## src/rtl/uart_frame_decoder.sv

```systemverilog
// ============================================================================
// uart_frame_decoder : SYNC/CMD/LEN/payload/CSUM frame parser with hold/ack.
// Optional inter-byte timeout enabled by `define FRAME_TIMEOUT_EN.  Rev 1.0
// ============================================================================
`default_nettype none

module uart_frame_decoder #(
  parameter int          MAX_LEN      = 16,
  parameter logic [7:0]  SYNC_BYTE    = 8'hA5,
  parameter int          TIMEOUT_CLKS = 8680,
  localparam int         AW           = (MAX_LEN > 1) ? $clog2(MAX_LEN) : 1
) (
  input  logic          i_clk,
  input  logic          i_rst,
  input  logic          i_byte_valid,
  input  logic [7:0]    i_byte,
  output logic          o_frame_valid,
  output logic [7:0]    o_cmd,
  output logic [7:0]    o_len,
  input  logic          i_frame_ack,
  input  logic [AW-1:0] i_rd_addr,
  output logic [7:0]    o_rd_data,
  output logic          o_csum_err,
  output logic          o_len_err,
  output logic          o_overrun,
  output logic          o_timeout_err
);

  typedef enum logic [2:0] {
    ST_HUNT     = 3'd0,
    ST_GET_CMD  = 3'd1,
    ST_GET_LEN  = 3'd2,
    ST_GET_PAY  = 3'd3,
    ST_GET_CSUM = 3'd4,
    ST_HOLD     = 3'd5
  } state_t;

  state_t          r_state, w_state_nxt;
  logic [7:0]      r_cmd, w_cmd_nxt;
  logic [7:0]      r_len, w_len_nxt;
  logic [AW-1:0]   r_idx, w_idx_nxt;
  logic [7:0]      r_sum, w_sum_nxt;
  logic [7:0]      w_sum_add;
  logic            w_wr_en;
  logic            w_csum_err, w_len_err, w_overrun, w_timeout;
  logic            r_csum_err, r_len_err, r_overrun, r_timeout;
  logic            w_active;
  logic [7:0]      r_mem [MAX_LEN];
  logic [7:0]      r_rd_data;

  assign w_sum_add = r_sum + i_byte;
  assign w_active  = (r_state == ST_GET_CMD) || (r_state == ST_GET_LEN) ||
                     (r_state == ST_GET_PAY) || (r_state == ST_GET_CSUM);

`ifdef FRAME_TIMEOUT_EN
  localparam int TW = (TIMEOUT_CLKS > 1) ? $clog2(TIMEOUT_CLKS) : 1;
  logic [TW-1:0] r_tcnt;
  logic          w_tmo_hit;

  // Only an idle cycle can expire the timer; a byte always restarts it.
  assign w_tmo_hit = w_active && !i_byte_valid && (r_tcnt == TW'(TIMEOUT_CLKS - 1));

  always_ff @(posedge i_clk) begin
    if (i_rst) begin
      r_tcnt <= '0;
    end else if (i_byte_valid || !w_active || w_tmo_hit) begin
      r_tcnt <= '0;
    end else begin
      r_tcnt <= r_tcnt + TW'(1);
    end
  end
`else
  logic w_tmo_hit;
  assign w_tmo_hit = 1'b0;
`endif

  always_comb begin
    w_state_nxt = r_state;
    w_cmd_nxt   = r_cmd;
    w_len_nxt   = r_len;
    w_idx_nxt   = r_idx;
    w_sum_nxt   = r_sum;
    w_wr_en     = 1'b0;
    w_csum_err  = 1'b0;
    w_len_err   = 1'b0;
    w_overrun   = 1'b0;
    w_timeout   = 1'b0;

    if (w_tmo_hit) begin
      w_timeout   = 1'b1;
      w_state_nxt = ST_HUNT;
    end else if (i_byte_valid) begin
      case (r_state)
        ST_HUNT: begin
          if (i_byte == SYNC_BYTE) w_state_nxt = ST_GET_CMD;
        end
        ST_GET_CMD: begin
          w_cmd_nxt   = i_byte;
          w_sum_nxt   = i_byte;
          w_state_nxt = ST_GET_LEN;
        end
        ST_GET_LEN: begin
          if (i_byte > 8'(MAX_LEN)) begin
            w_len_err   = 1'b1;
            w_state_nxt = ST_HUNT;
          end else begin
            w_len_nxt   = i_byte;
            w_sum_nxt   = w_sum_add;
            w_idx_nxt   = '0;
            w_state_nxt = (i_byte == 8'h00) ? ST_GET_CSUM : ST_GET_PAY;
          end
        end
        ST_GET_PAY: begin
          w_wr_en   = 1'b1;
          w_sum_nxt = w_sum_add;
          w_idx_nxt = r_idx + AW'(1);
          if (8'(r_idx) == (r_len - 8'd1)) w_state_nxt = ST_GET_CSUM;
        end
        ST_GET_CSUM: begin
          if (w_sum_add == 8'h00) begin
            w_state_nxt = ST_HOLD;
          end else begin
            w_csum_err  = 1'b1;
            w_state_nxt = ST_HUNT;
          end
        end
        ST_HOLD: begin
          w_overrun = 1'b1;
        end
        default: w_state_nxt = ST_HUNT;
      endcase
    end

    // The ack releases the frame even when a dropped byte arrives with it.
    if (r_state == ST_HOLD && i_frame_ack) w_state_nxt = ST_HUNT;
  end

  always_ff @(posedge i_clk) begin
    if (i_rst) begin
      r_state    <= ST_HUNT;
      r_cmd      <= 8'h00;
      r_len      <= 8'h00;
      r_idx      <= '0;
      r_sum      <= 8'h00;
      r_csum_err <= 1'b0;
      r_len_err  <= 1'b0;
      r_overrun  <= 1'b0;
      r_timeout  <= 1'b0;
    end else begin
      r_state    <= w_state_nxt;
      r_cmd      <= w_cmd_nxt;
      r_len      <= w_len_nxt;
      r_idx      <= w_idx_nxt;
      r_sum      <= w_sum_nxt;
      r_csum_err <= w_csum_err;
      r_len_err  <= w_len_err;
      r_overrun  <= w_overrun;
      r_timeout  <= w_timeout;
    end
  end

  // Payload buffer: contents deliberately not reset.
  always_ff @(posedge i_clk) begin
    if (w_wr_en) r_mem[r_idx] <= i_byte;
  end

  always_ff @(posedge i_clk) begin
    if (i_rst) r_rd_data <= 8'h00;
    else       r_rd_data <= r_mem[i_rd_addr];
  end

  assign o_frame_valid = (r_state == ST_HOLD);
  assign o_cmd         = r_cmd;
  assign o_len         = r_len;
  assign o_rd_data     = r_rd_data;
  assign o_csum_err    = r_csum_err;
  assign o_len_err     = r_len_err;
  assign o_overrun     = r_overrun;
`ifdef FRAME_TIMEOUT_EN
  assign o_timeout_err = r_timeout;
`else
  // Timeout disabled: constant 0 (comparison on the parameter is never true).
  assign o_timeout_err = r_timeout & (TIMEOUT_CLKS < 0);
`endif

endmodule

`default_nettype wire

```

## config.mk

```make
export PLATFORM = asap7
export DESIGN_NAME = uart_frame_decoder
export DESIGN_NICKNAME = d
export VERILOG_FILES = /design/src/rtl/uart_frame_decoder.sv
export SDC_FILE = /design/constraint.sdc
export NUM_CORES = 1
export LEC_CHECK = 0
export BUFFER_PORTS_ARGS = -buffer_cell BUFx2_ASAP7_75t_R
export CAP_MARGIN = 10
export CORE_ASPECT_RATIO = 0.7
export CORE_MARGIN = 1.5
export CORE_UTILIZATION = 55
export CORNER = WC
export DETAILED_ROUTE_END_ITERATION = 8
export PLACE_DENSITY_LB_ADDON = 0.12
export SLEW_MARGIN = 20
export SYNTH_ARGS = -nofsm -noshare
export SYNTH_HDL_FRONTEND = slang
export SYNTH_SLANG_ARGS = --single-unit
export TNS_END_PERCENT = 50
```

## constraint.sdc

```tcl
# times in ps, capacitances in fF
create_clock -name i_clk -period 950 [get_ports i_clk]
set_input_delay 190 -clock i_clk [delete_from_list [all_inputs] [get_ports i_clk]]
set_output_delay 190 -clock i_clk [all_outputs]
set_load 10 [all_outputs]
```

== Word level (Yosys, flattened, before mapping) ==
Memories as Yosys holds them, arrays and structs flattened. A register that Yosys moved wholly into a read port is not among the register bits.
Index checks and enable logic that the tools add are counted.

* Word-level logic and storage cells: 60
* Memories kept: 1
* Bits in registers: 34
* Output and inout bits: 29
* Input port bits: 16
* RAM bits: 128

{| class="wikitable"
|+ Memory list
! memory !! words !! width !! read ports !! clocked after Yosys merged registers in !! wr ports !! line !! RTL
|-
| r_mem || 16 || 8 || 1 || 1 || 1 || 48 || <nowiki>logic [7:0] r_mem [MAX_LEN];</nowiki>
|}

* Mux-type cells: 17
* Reductions and logical operators: 15
* Bitwise operators: 5
* Equality and inequality tests: 10
* Magnitude comparators: 1
* Add/sub/neg operators: 3

{| class="wikitable"
|+ Operators with widths
! operator !! number
|-
| 8-bit one-hot mux with 3 select lines || 1
|-
| 3-bit one-hot mux with 6 select lines || 1
|-
| 8-bit zero test || 2
|-
| 3-bit 2-to-1 mux || 5
|-
| 3-bit AND reduction || 3
|-
| 8-bit adder || 1
|-
| 4-bit by 8-bit == test with 1-bit output || 1
|-
| 8-bit == test (second input constant) || 1
|-
| 8-bit by 5-bit > comparator with 1-bit output (second input constant) || 1
|-
| 8-bit 2-to-1 mux || 1
|-
| 4-bit one-hot mux with 2 select lines || 1
|-
| 8-bit by 1-bit subtractor with 8-bit output (second input constant) || 1
|-
| 1-bit 2-to-1 mux || 7
|-
| 3-bit by 2-bit == test with 1-bit output (second input constant) || 2
|-
| 3-bit == test (second input constant) || 2
|-
| 3-bit OR reduction || 2
|-
| 1-bit NOT || 5
|-
| 4-bit by 1-bit adder with 4-bit output (second input constant) || 1
|-
| 4-bit 2-to-1 mux || 1
|-
| 2-bit != test (second input constant) || 2
|-
| 4-bit AND reduction || 1
|-
| 2-bit OR reduction || 2
|-
| 3-bit by 1-bit == test with 1-bit output (second input constant) || 1
|-
| 3-bit zero test || 1
|-
| 5 further kinds || 5
|}

== Longest topological paths before layout ==
Gate-level depths: netlist of the first run.

* Depth after elaboration: 5
* Gate-level depth with buffers: 12
* Gate-level depth less buffers: 10

== Worst setup path after synthesis of the first run ==
Ideal clock, no wire load.

* Kind: input to register
* Start point: in i_byte[0]
* End point: reg r_state[2]
* Arrival: 755.6 ps
* Library setup time: 26.8 ps
* Data required time: 923.2 ps
* Path buffers: 3
* Slack: 167.6 ps
* Stages on the path: 12
* Path through: BUFx2 > BUFx2 > AND2x2 > FAx1 > INVx1 > MAJx2 > MAJx2 > XNOR2x2 > AND5x1 > AND5x1 > OA211x2 > BUFx6f

* Cells in the longest elaborated chain, start to end: 4
* Elaborated cells on any way between the ends: 11
* Those cells by class: add/sub: 1; order compare: 1; eq/ne: 2; mux: 4; reduce/logical: 3

{| class="wikitable"
|+ RTL lines
! element !! line !! RTL
|-
| from (decl) || 16 || <nowiki>input logic [7:0] i_byte,</nowiki>
|-
| 8-bit adder / 8-bit zero test (equally long branches) || 51, 110 ||
|-
| 8-bit zero test / 3-bit 2-to-1 mux (equally long branches) || 120, 110 ||
|-
| 3-bit 2-to-1 mux, on equally long branches || 120, 103 ||
|-
| 3-bit one-hot mux with 6 select lines || 93 || <nowiki>case (r_state)</nowiki>
|-
| to (signal assigned) || 150 || <nowiki>r_state <= w_state_nxt;</nowiki>
|-
| to (decl) || 38 || <nowiki>state_t r_state, w_state_nxt;</nowiki>
|}

Several ways; a longest one is shown, not always the timed one.
A chain may end at the register's enable or synchronous reset.

== Final worst setup path of the first run ==
* Start point: reg r_state[2]
* End point: out o_frame_valid

* Cells in the longest elaborated chain, start to end: 1

{| class="wikitable"
|+ RTL lines
! element !! line !! RTL
|-
| 3-bit == test || 172 || <nowiki>assign o_frame_valid = (r_state == ST_HOLD);</nowiki>
|-
| to (decl) || 17 || <nowiki>output logic o_frame_valid,</nowiki>
|}

Every way passes these cells.

==> impl_metrics.xml, run 1 <==
<?xml version="1.0" encoding="UTF-8"?>
<metrics>
  <group name="status">
    <metric name="run_status" unit="">completed</metric>
  </group>
  <group name="routing">
    <metric name="detail_route.iter0.violations" unit="">234</metric>
    <metric name="avgViaCountPerCell" unit="">7.71</metric>
    <metric name="routed_wire_length_per_instance" unit="um">2.34</metric>
    <metric name="remaining_drc_errors" unit="">0</metric>
    <metric name="via_count" unit="">8514</metric>
    <metric name="wl_m3" unit="um">1070</metric>
    <metric name="postRouteAntennaNets" unit="">0</metric>
    <metric name="drt_pass1_iterations" unit="">3</metric>
    <metric name="postRouteWirelength" unit="um">2580</metric>
    <metric name="drt-m2-wl" unit="um">1220</metric>
    <metric name="dr_wl_m4" unit="um">236</metric>
  </group>
  <group name="final_layout">
    <metric name="fillCellCount" unit="">1177</metric>
    <metric name="areaGrowthSynthToFinish" unit="%">4.06</metric>
    <metric name="post_route_cells_drive_above_1_share" unit="%">30.1</metric>
    <metric name="finalNetCount" unit="">1017</metric>
    <metric name="finish.cell_count_without_fillers" unit="">1104</metric>
    <metric name="antenna_cells" unit="">0</metric>
  </group>
  <group name="synthesis">
    <metric name="synth_comb_area_leader" unit="">compound AO/OA/AOI/OAI gates</metric>
    <metric name="ys_types" unit="">44</metric>
    <metric name="netlist.top_cell.by_area" unit="">DFFHQNx1_ASAP7_75t_R</metric>
    <metric name="syn_area" unit="sq um">126</metric>
    <metric name="synthesis.area_per_instance" unit="sq um">0.124</metric>
    <metric name="synthesis.nets" unit="">1039</metric>
    <metric name="synth_common_cells" unit="">DFFHQNx1_ASAP7_75t_R (170), AO21x1_ASAP7_75t_R (132), NAND2x1_ASAP7_75t_R (115), INVx1_ASAP7_75t_R (102), OA211x2_ASAP7_75t_R (79)</metric>
    <metric name="synth-main-ff-cell" unit="">DFFHQNx1_ASAP7_75t_R</metric>
    <metric name="yosys.area.top_type_share" unit="%">39.2</metric>
    <metric name="ys_top_cells_by_area" unit="">DFFHQNx1_ASAP7_75t_R (39%), AO21x1_ASAP7_75t_R (9.1%), NAND2x1_ASAP7_75t_R (8.0%), OA211x2_ASAP7_75t_R (7.3%), OA21x2_ASAP7_75t_R (6.2%)</metric>
    <metric name="postSynth.asyncResetShare" unit="%">0</metric>
    <metric name="basic_gate_share_of_the_synthesized_area_counting_and_or_nand_and_nor_cells" unit="%">22.1</metric>
    <metric name="synth_compound_gate_area_share" unit="%">26.0</metric>
    <metric name="synth.yosys.warnings" unit="">1</metric>
    <metric name="postSynthRegisterBits" unit="">170</metric>
    <metric name="yosys.area_share.xor_xnor" unit="%">2.32</metric>
    <metric name="synth_seq_area_share" unit="%">39.2</metric>
    <metric name="post_synth_inst_count" unit="">1022</metric>
    <metric name="synth_most_common_cell" unit="">DFFHQNx1_ASAP7_75t_R</metric>
    <metric name="synth_adder_area_share" unit="%">0.681</metric>
  </group>
  <group name="timing">
    <metric name="timing.final.crit_period" unit="ps">680</metric>
    <metric name="whs" unit="ps">96.1</metric>
    <metric name="finalHoldViolations" unit="">0</metric>
    <metric name="clock-skew-final" unit="ps">8.81</metric>
    <metric name="timing.final.setup_violations" unit="">0</metric>
    <metric name="drv_slew" unit="">0</metric>
    <metric name="worst-slew-pin-transition" unit="ps">235</metric>
    <metric name="maxSlewHeadroom" unit="%">26.6</metric>
    <metric name="fmax" unit="MHz">1470</metric>
    <metric name="setup_repair_after_global_routing_missed_its_margin" unit="">false</metric>
    <metric name="setup_tns" unit="ps">0</metric>
    <metric name="final_min_period_over_clock_period" unit="%">71.6</metric>
  </group>
  <group name="cts">
    <metric name="clock_tree.buffer_depth" unit="">2</metric>
    <metric name="clk_latency" unit="ps">127</metric>
    <metric name="cts_htree_levels" unit="">4</metric>
    <metric name="post-cts-setup-buffers" unit="">0</metric>
    <metric name="post_cts_hold_buffer_count" unit="">0</metric>
    <metric name="cts.repair.resized" unit="">0</metric>
    <metric name="cts-buffers-inserted" unit="">17</metric>
    <metric name="clock_root_cell" unit="">BUFx4_ASAP7_75t_R</metric>
    <metric name="clkSlewWorstSetupHoldPaths" unit="ps">23</metric>
    <metric name="clkSinkCount" unit="">170</metric>
    <metric name="cts_tree" unit="">done</metric>
  </group>
  <group name="die">
    <metric name="die_x" unit="um">21.1</metric>
    <metric name="initial_standard_cell_utilization_of_the_core" unit="%">56.2</metric>
    <metric name="number_of_rows_created_at_floorplan" unit="">46</metric>
    <metric name="die-height" unit="um">15.7</metric>
    <metric name="ioPinCount" unit="">45</metric>
    <metric name="floorplan.core_area" unit="sq um">225</metric>
    <metric name="design.die.area" unit="sq um">331</metric>
  </group>
  <group name="setup_path">
    <metric name="crit_path_end_kind" unit="">output pin</metric>
    <metric name="worst_setup_path_start_kind" unit="">flip-flop</metric>
    <metric name="worstPathArrival" unit="ps">490</metric>
    <metric name="timing.critical_path.cells" unit="">INVx1 &gt; AND3x1 &gt; BUFx2</metric>
    <metric name="timing_worst_setup_path_type" unit="">flip-flop to output pin</metric>
    <metric name="critical_path_required" unit="ps">760</metric>
    <metric name="cp_slowest_cell" unit="">DFFHQNx1_ASAP7_75t_R</metric>
    <metric name="cpLargestDelayFamily" unit="">flip-flops</metric>
    <metric name="slowest_delay" unit="ps">145</metric>
    <metric name="critical_path_peak_fanout" unit="">14</metric>
    <metric name="cp_num_buf_inv" unit="">2</metric>
  </group>
  <group name="grt">
    <metric name="grt_pass1_vias" unit="">7340</metric>
    <metric name="grt_usage" unit="%">9.38</metric>
    <metric name="grt_start_max_net_pins" unit="">57</metric>
    <metric name="grt-ovfl-total" unit="">0</metric>
    <metric name="grt_first_pass_wirelength" unit="um">3960</metric>
  </group>
  <group name="hold_path">
    <metric name="worstHoldPathType" unit="">flip-flop to flip-flop</metric>
  </group>
  <group name="power">
    <metric name="ir_worst_vdd" unit="mV">1.07</metric>
    <metric name="power.density" unit="mW/mm^2">3220</metric>
    <metric name="leakage" unit="uW">1.74</metric>
  </group>
  <group name="place">
    <metric name="place_congestion" unit="">0.561</metric>
    <metric name="dp_hpwl" unit="um">1670</metric>
    <metric name="port_buffers" unit="">43</metric>
    <metric name="place_inst" unit="">1069</metric>
  </group>
  <group name="flow_run">
    <metric name="timing.max_cap.violations" unit="">0</metric>
  </group>
</metrics>
[logic make-up (layout without fill, tap and decap cells)]
logic type,after synthesis,count (layout)
AOI/OAI and AO/OA,321,321
and+or+nand+nor,309,309
buffers and inverters,197,187
DFF,170,170
xor gates and xnor gates,18,18
adders and majority gates,6,6
other,1,1
[state kept, by name (all words and copies together), names as in the netlist]
register / cells
o_cmd: 8
o_csum_err: 1
o_len: 8
o_len_err: 1
o_overrun: 1
o_rd_data: 8
r_idx: 4
r_mem: 128
r_state: 3
r_sum: 8
[per-layer routing]
layer	vias up	track usage, %	share of wire (%)
M6	0	0	0
M7	-	0	0
M1	3348	-	-
M3	427	15.7	42
M4	47	2.39	9.1
M2	4692	25.7	47
M5	0	2.14	2.1
[layout by cell type, fill, tap and decap left out, drive strengths merged]
cell type,n
NOR3,2
OA21,77
NAND3,1
OR4,5
AND2,37
AOI211,3
OA222,1
AND4,4
AO21,132
BUF,82
AND5,3
OR5,1
AO31,1
AND3,37
AOI21,7
XNOR2,14
OR3,30
OA211,79
XOR2,4
FA,1
MAJ,5
NOR2,72
TIELO,1
OAI21,16
OAI22,1
AO32,1
NAND2,115
INV,105
AO221,2
DFFHQN,170
OR2,2
AO22,1
[worst min-delay path, cell delays in order, from the launching register on]
cell and delay [ps]:
DFFHQNx1_ASAP7_75t_R 76, INVx1_ASAP7_75t_R 17, AND3x1_ASAP7_75t_R 23
[through the flow]
stage / worst slack [ps] / instance area, sq um / total power [uW] / util (%)
floorplan: 168 / 126 / 264 / -
global placement: 172 / 125 / 270 / 55.7
detailed placement: 162 / 125 / 270 / 55.7
CTS: 274 / 131 / 424 / 58.3
global route: 256 / 132 / 433 / 58.5
finish: 270 / 132 / 423 / 58.5
[worst paths after layout]
path | startpoint | to | slack, ps | cells past startpoint
hold reg to reg | o_len[6]$_SDFFE_PP0P_ | o_len[6]$_SDFFE_PP0P_ | 96 | 2
hold / removal | o_len[6]$_SDFFE_PP0P_ | o_len[6]$_SDFFE_PP0P_ | 96 | 2
setup reg to reg | r_sum[0]$_SDFFE_PP0P_ | r_state[2]$_SDFFE_PP0P_ | 308 | 10
setup / recovery | r_state[2]$_SDFFE_PP0P_ | o_frame_valid | 270 | 3
[layout make-up]
class                           count  area (sq um)  area share [%]
Clock inverter                      1        0.0729          0.0554
Sequential cell                   170          49.6            37.7
Tap cell                           92          2.68            2.04
Timing Repair Buffer               52          4.07            3.09
Clock buffer                       30          5.79            4.40
Inverter                          104          4.62            3.51
Tie cell                            1        0.0437          0.0333
Multi-Input combinational cell    654          64.7            49.2
[power breakdown]
group,switching (uW),internal [uW]
clock,60.2,97.6
combinational,43.2,31.9
sequential,6.62,182
total,110,311
(Power assumes the default switching activity.)
==> inputs of run 2 (changes only) <==
==> constraint.sdc (replaced) <==
# times in ps, capacitances in fF
create_clock -name i_clk -period 600 [get_ports i_clk]
set_input_delay 120 -clock i_clk [delete_from_list [all_inputs] [get_ports i_clk]]
set_output_delay 120 -clock i_clk [all_outputs]
set_load 10 [all_outputs]
==> run 2 against run 1 <==
  * Global-route usage barely moved
  * Final area rose by 2.2%
  * Total power rose by 63%
  * First-iteration DRC count fell by 20%
  * Sequential cell count did not move
  * Clock power rose by 68%
  * Cell count rose by 2.8%
  * Sequential share of layout area fell by 0.83 points
  * Clock-buffer cell count fell by 6
  * Largest power group unchanged
==> impl_metrics.xml, run 2 (synthesized netlist as in run 1, its figures left out) <==
<?xml version="1.0" encoding="UTF-8"?>
<metrics>
  <group name="routing">
    <metric name="detail_route.iter0.violations" unit="">188</metric>
    <metric name="wl_m3" unit="um">1080</metric>
    <metric name="avgViaCountPerCell" unit="">7.73</metric>
    <metric name="remaining_drc_errors" unit="">0</metric>
    <metric name="drt_pass1_iterations" unit="">3</metric>
    <metric name="dr_wl_m4" unit="um">280</metric>
    <metric name="postRouteAntennaNets" unit="">0</metric>
    <metric name="routed_wire_length_per_instance" unit="um">2.29</metric>
    <metric name="via_count" unit="">8779</metric>
    <metric name="drt-m2-wl" unit="um">1200</metric>
    <metric name="postRouteWirelength" unit="um">2600</metric>
  </group>
  <group name="final_layout">
    <metric name="post_route_cells_drive_above_1_share" unit="%">32.2</metric>
    <metric name="final_common_cell" unit="">DFFHQNx1_ASAP7_75t_R</metric>
    <metric name="antenna_cells" unit="">0</metric>
    <metric name="areaGrowthSynthToFinish" unit="%">6.40</metric>
    <metric name="top_register" unit="">r_mem</metric>
    <metric name="finish.instance_area" unit="sq um">134</metric>
    <metric name="post_route_utilization" unit="%">59.9</metric>
    <metric name="largest_register_ffs" unit="">128</metric>
    <metric name="highest_count_cells_in_the_layout_ignoring_fill_and_taps" unit="">DFFHQNx1_ASAP7_75t_R (170), AO21x1_ASAP7_75t_R (132), NAND2x1_ASAP7_75t_R (115), INVx1_ASAP7_75t_R (102), OA211x2_ASAP7_75t_R (79)</metric>
    <metric name="finalNetCount" unit="">1047</metric>
  </group>
  <group name="timing">
    <metric name="setup_tns" unit="ps">0</metric>
    <metric name="timing.final.setup_violations" unit="">0</metric>
    <metric name="clock-skew-final" unit="ps">8.33</metric>
    <metric name="worst-slew-pin-transition" unit="ps">235</metric>
    <metric name="final_min_period_over_clock_period" unit="%">96.1</metric>
    <metric name="timing.final.crit_period" unit="ps">576</metric>
    <metric name="finalHoldViolations" unit="">0</metric>
    <metric name="setup_repair_after_global_routing_missed_its_margin" unit="">false</metric>
    <metric name="fmax" unit="MHz">1740</metric>
    <metric name="layout_setup_ws" unit="ps">23.7</metric>
    <metric name="maxSlewHeadroom" unit="%">26.6</metric>
    <metric name="drv_slew" unit="">0</metric>
  </group>
  <group name="die">
    <metric name="floorplan.core_area" unit="sq um">225</metric>
    <metric name="number_of_rows_created_at_floorplan" unit="">46</metric>
    <metric name="initial_standard_cell_utilization_of_the_core" unit="%">56.2</metric>
    <metric name="die_x" unit="um">21.1</metric>
    <metric name="ioPinCount" unit="">45</metric>
    <metric name="die-height" unit="um">15.7</metric>
    <metric name="design.die.area" unit="sq um">331</metric>
  </group>
  <group name="setup_path">
    <metric name="timing_worst_setup_path_type" unit="">flip-flop to output pin</metric>
    <metric name="crit_path_end_kind" unit="">output pin</metric>
    <metric name="cp_slowest_cell" unit="">DFFHQNx1_ASAP7_75t_R</metric>
    <metric name="critical_path_peak_fanout" unit="">13</metric>
    <metric name="timing.critical_path.cells" unit="">BUFx2 &gt; INVx1 &gt; AND3x1 &gt; BUFx3</metric>
    <metric name="worstPathArrival" unit="ps">456</metric>
    <metric name="worst_setup_path_start_kind" unit="">flip-flop</metric>
    <metric name="critical_path_required" unit="ps">480</metric>
    <metric name="slowest_delay" unit="ps">82</metric>
  </group>
  <group name="grt">
    <metric name="grt_usage" unit="%">9.41</metric>
    <metric name="grt-ovfl-total" unit="">0</metric>
    <metric name="grt_start_max_net_pins" unit="">45</metric>
    <metric name="grt_pass1_vias" unit="">7400</metric>
    <metric name="grt_first_pass_wirelength" unit="um">3960</metric>
  </group>
  <group name="cts">
    <metric name="post-cts-setup-buffers" unit="">0</metric>
    <metric name="post_cts_hold_buffer_count" unit="">0</metric>
    <metric name="clkSlewWorstSetupHoldPaths" unit="ps">26</metric>
    <metric name="clock_root_cell" unit="">BUFx4_ASAP7_75t_R</metric>
    <metric name="cts-buffers-inserted" unit="">17</metric>
    <metric name="cts_htree_levels" unit="">4</metric>
    <metric name="cts_tree" unit="">done</metric>
    <metric name="clkSinkCount" unit="">170</metric>
    <metric name="clock_tree.buffer_depth" unit="">2</metric>
    <metric name="clk_latency" unit="ps">127</metric>
  </group>
  <group name="status">
    <metric name="run_status" unit="">completed</metric>
  </group>
  <group name="place">
    <metric name="dp_hpwl" unit="um">1750</metric>
    <metric name="port_buffers" unit="">43</metric>
    <metric name="detailed_place.area" unit="sq um">128</metric>
    <metric name="dp_slack" unit="ps">11.0</metric>
    <metric name="place_congestion" unit="">0.572</metric>
  </group>
  <group name="flow_run">
    <metric name="timing.max_cap.violations" unit="">0</metric>
  </group>
  <group name="power">
    <metric name="power.density" unit="mW/mm^2">5140</metric>
    <metric name="leakage" unit="uW">1.79</metric>
    <metric name="ir_worst_vdd" unit="mV">1.74</metric>
  </group>
  <group name="hold_path">
    <metric name="worstHoldPathType" unit="">primary input to flip-flop</metric>
  </group>
</metrics>
-- run 2: final timing paths --
path                                              start                       to  slack (ps)  depth (start not counted)
worst max-delay path            r_state[2]$_SDFFE_PP0P_            o_frame_valid          24                          4
worst min-delay path                              i_rst    r_idx[3]$_SDFFE_PP0P_          40                          2
worst max register to register    r_sum[0]$_SDFFE_PP0P_  r_state[2]$_SDFFE_PP0P_          46                         10
worst min register to register    o_len[7]$_SDFFE_PP0P_    o_len[7]$_SDFFE_PP0P_          96                          2
-- run 2: stage by stage --
step / instances / hold slack, ps / total power [uW]
6_report: 1135 / 40.4 / 691
5_1_grt: 1135 / 34.2 / 707
4_1_cts: 1133 / 37.3 / 691
3_5_place_dp: 1101 / 95.6 / 433
2_1_floorplan: 1022 / 91.5 / 418
3_3_place_gp: 1101 / 94.3 / 433
-- run 2: final cells by class --
| class | instances | area, sq um |
|---|---|---|
| timing repair buffer | 82 | 6.53 |
| inverter | 104 | 4.62 |
| clock inverter | 8 | 0.744 |
| fill | 1213 | 90.2 |
| tap | 92 | 2.68 |
| multi-input combinational | 654 | 64.7 |
| sequential | 170 | 49.6 |
| tie | 1 | 0.0437 |
| clock buffer | 24 | 5.55 |
-- run 2: what timing repair did --
action,CTS,global route
endpoints found under the hold margin,0,0
gates resized for setup,0,1
endpoints found under the setup margin,0,1
-- run 2: layer usage --
metal  vias to the layer above  part of all wire, %  track usage (%)
M2                        4816                   46             25.6
M3                         506                   42             16.0
M4                          47                   11             2.54
M7                           -                    0                0
M6                           0                    0                0
M5                           2                  1.6             1.94
M1                        3408                    -                -
-- run 2: worst max-delay path: cells and delay by family (launching register included) --
| family | cells | cell delay (ps) |
|---|---|---|
| AND/OR/NAND/NOR | 1 | 70 |
| flip-flops | 1 | 82 |
| buffers and inverters | 3 | 173 |
-- run 2: where the power goes --
part           switching, uW  leakage [uW]  internal (uW)  total [uW]
sequential              7.00         0.512            288         296
combinational           73.1          1.15           55.3         130
clock                    106         0.130            160         266
total                    186          1.79            504         691
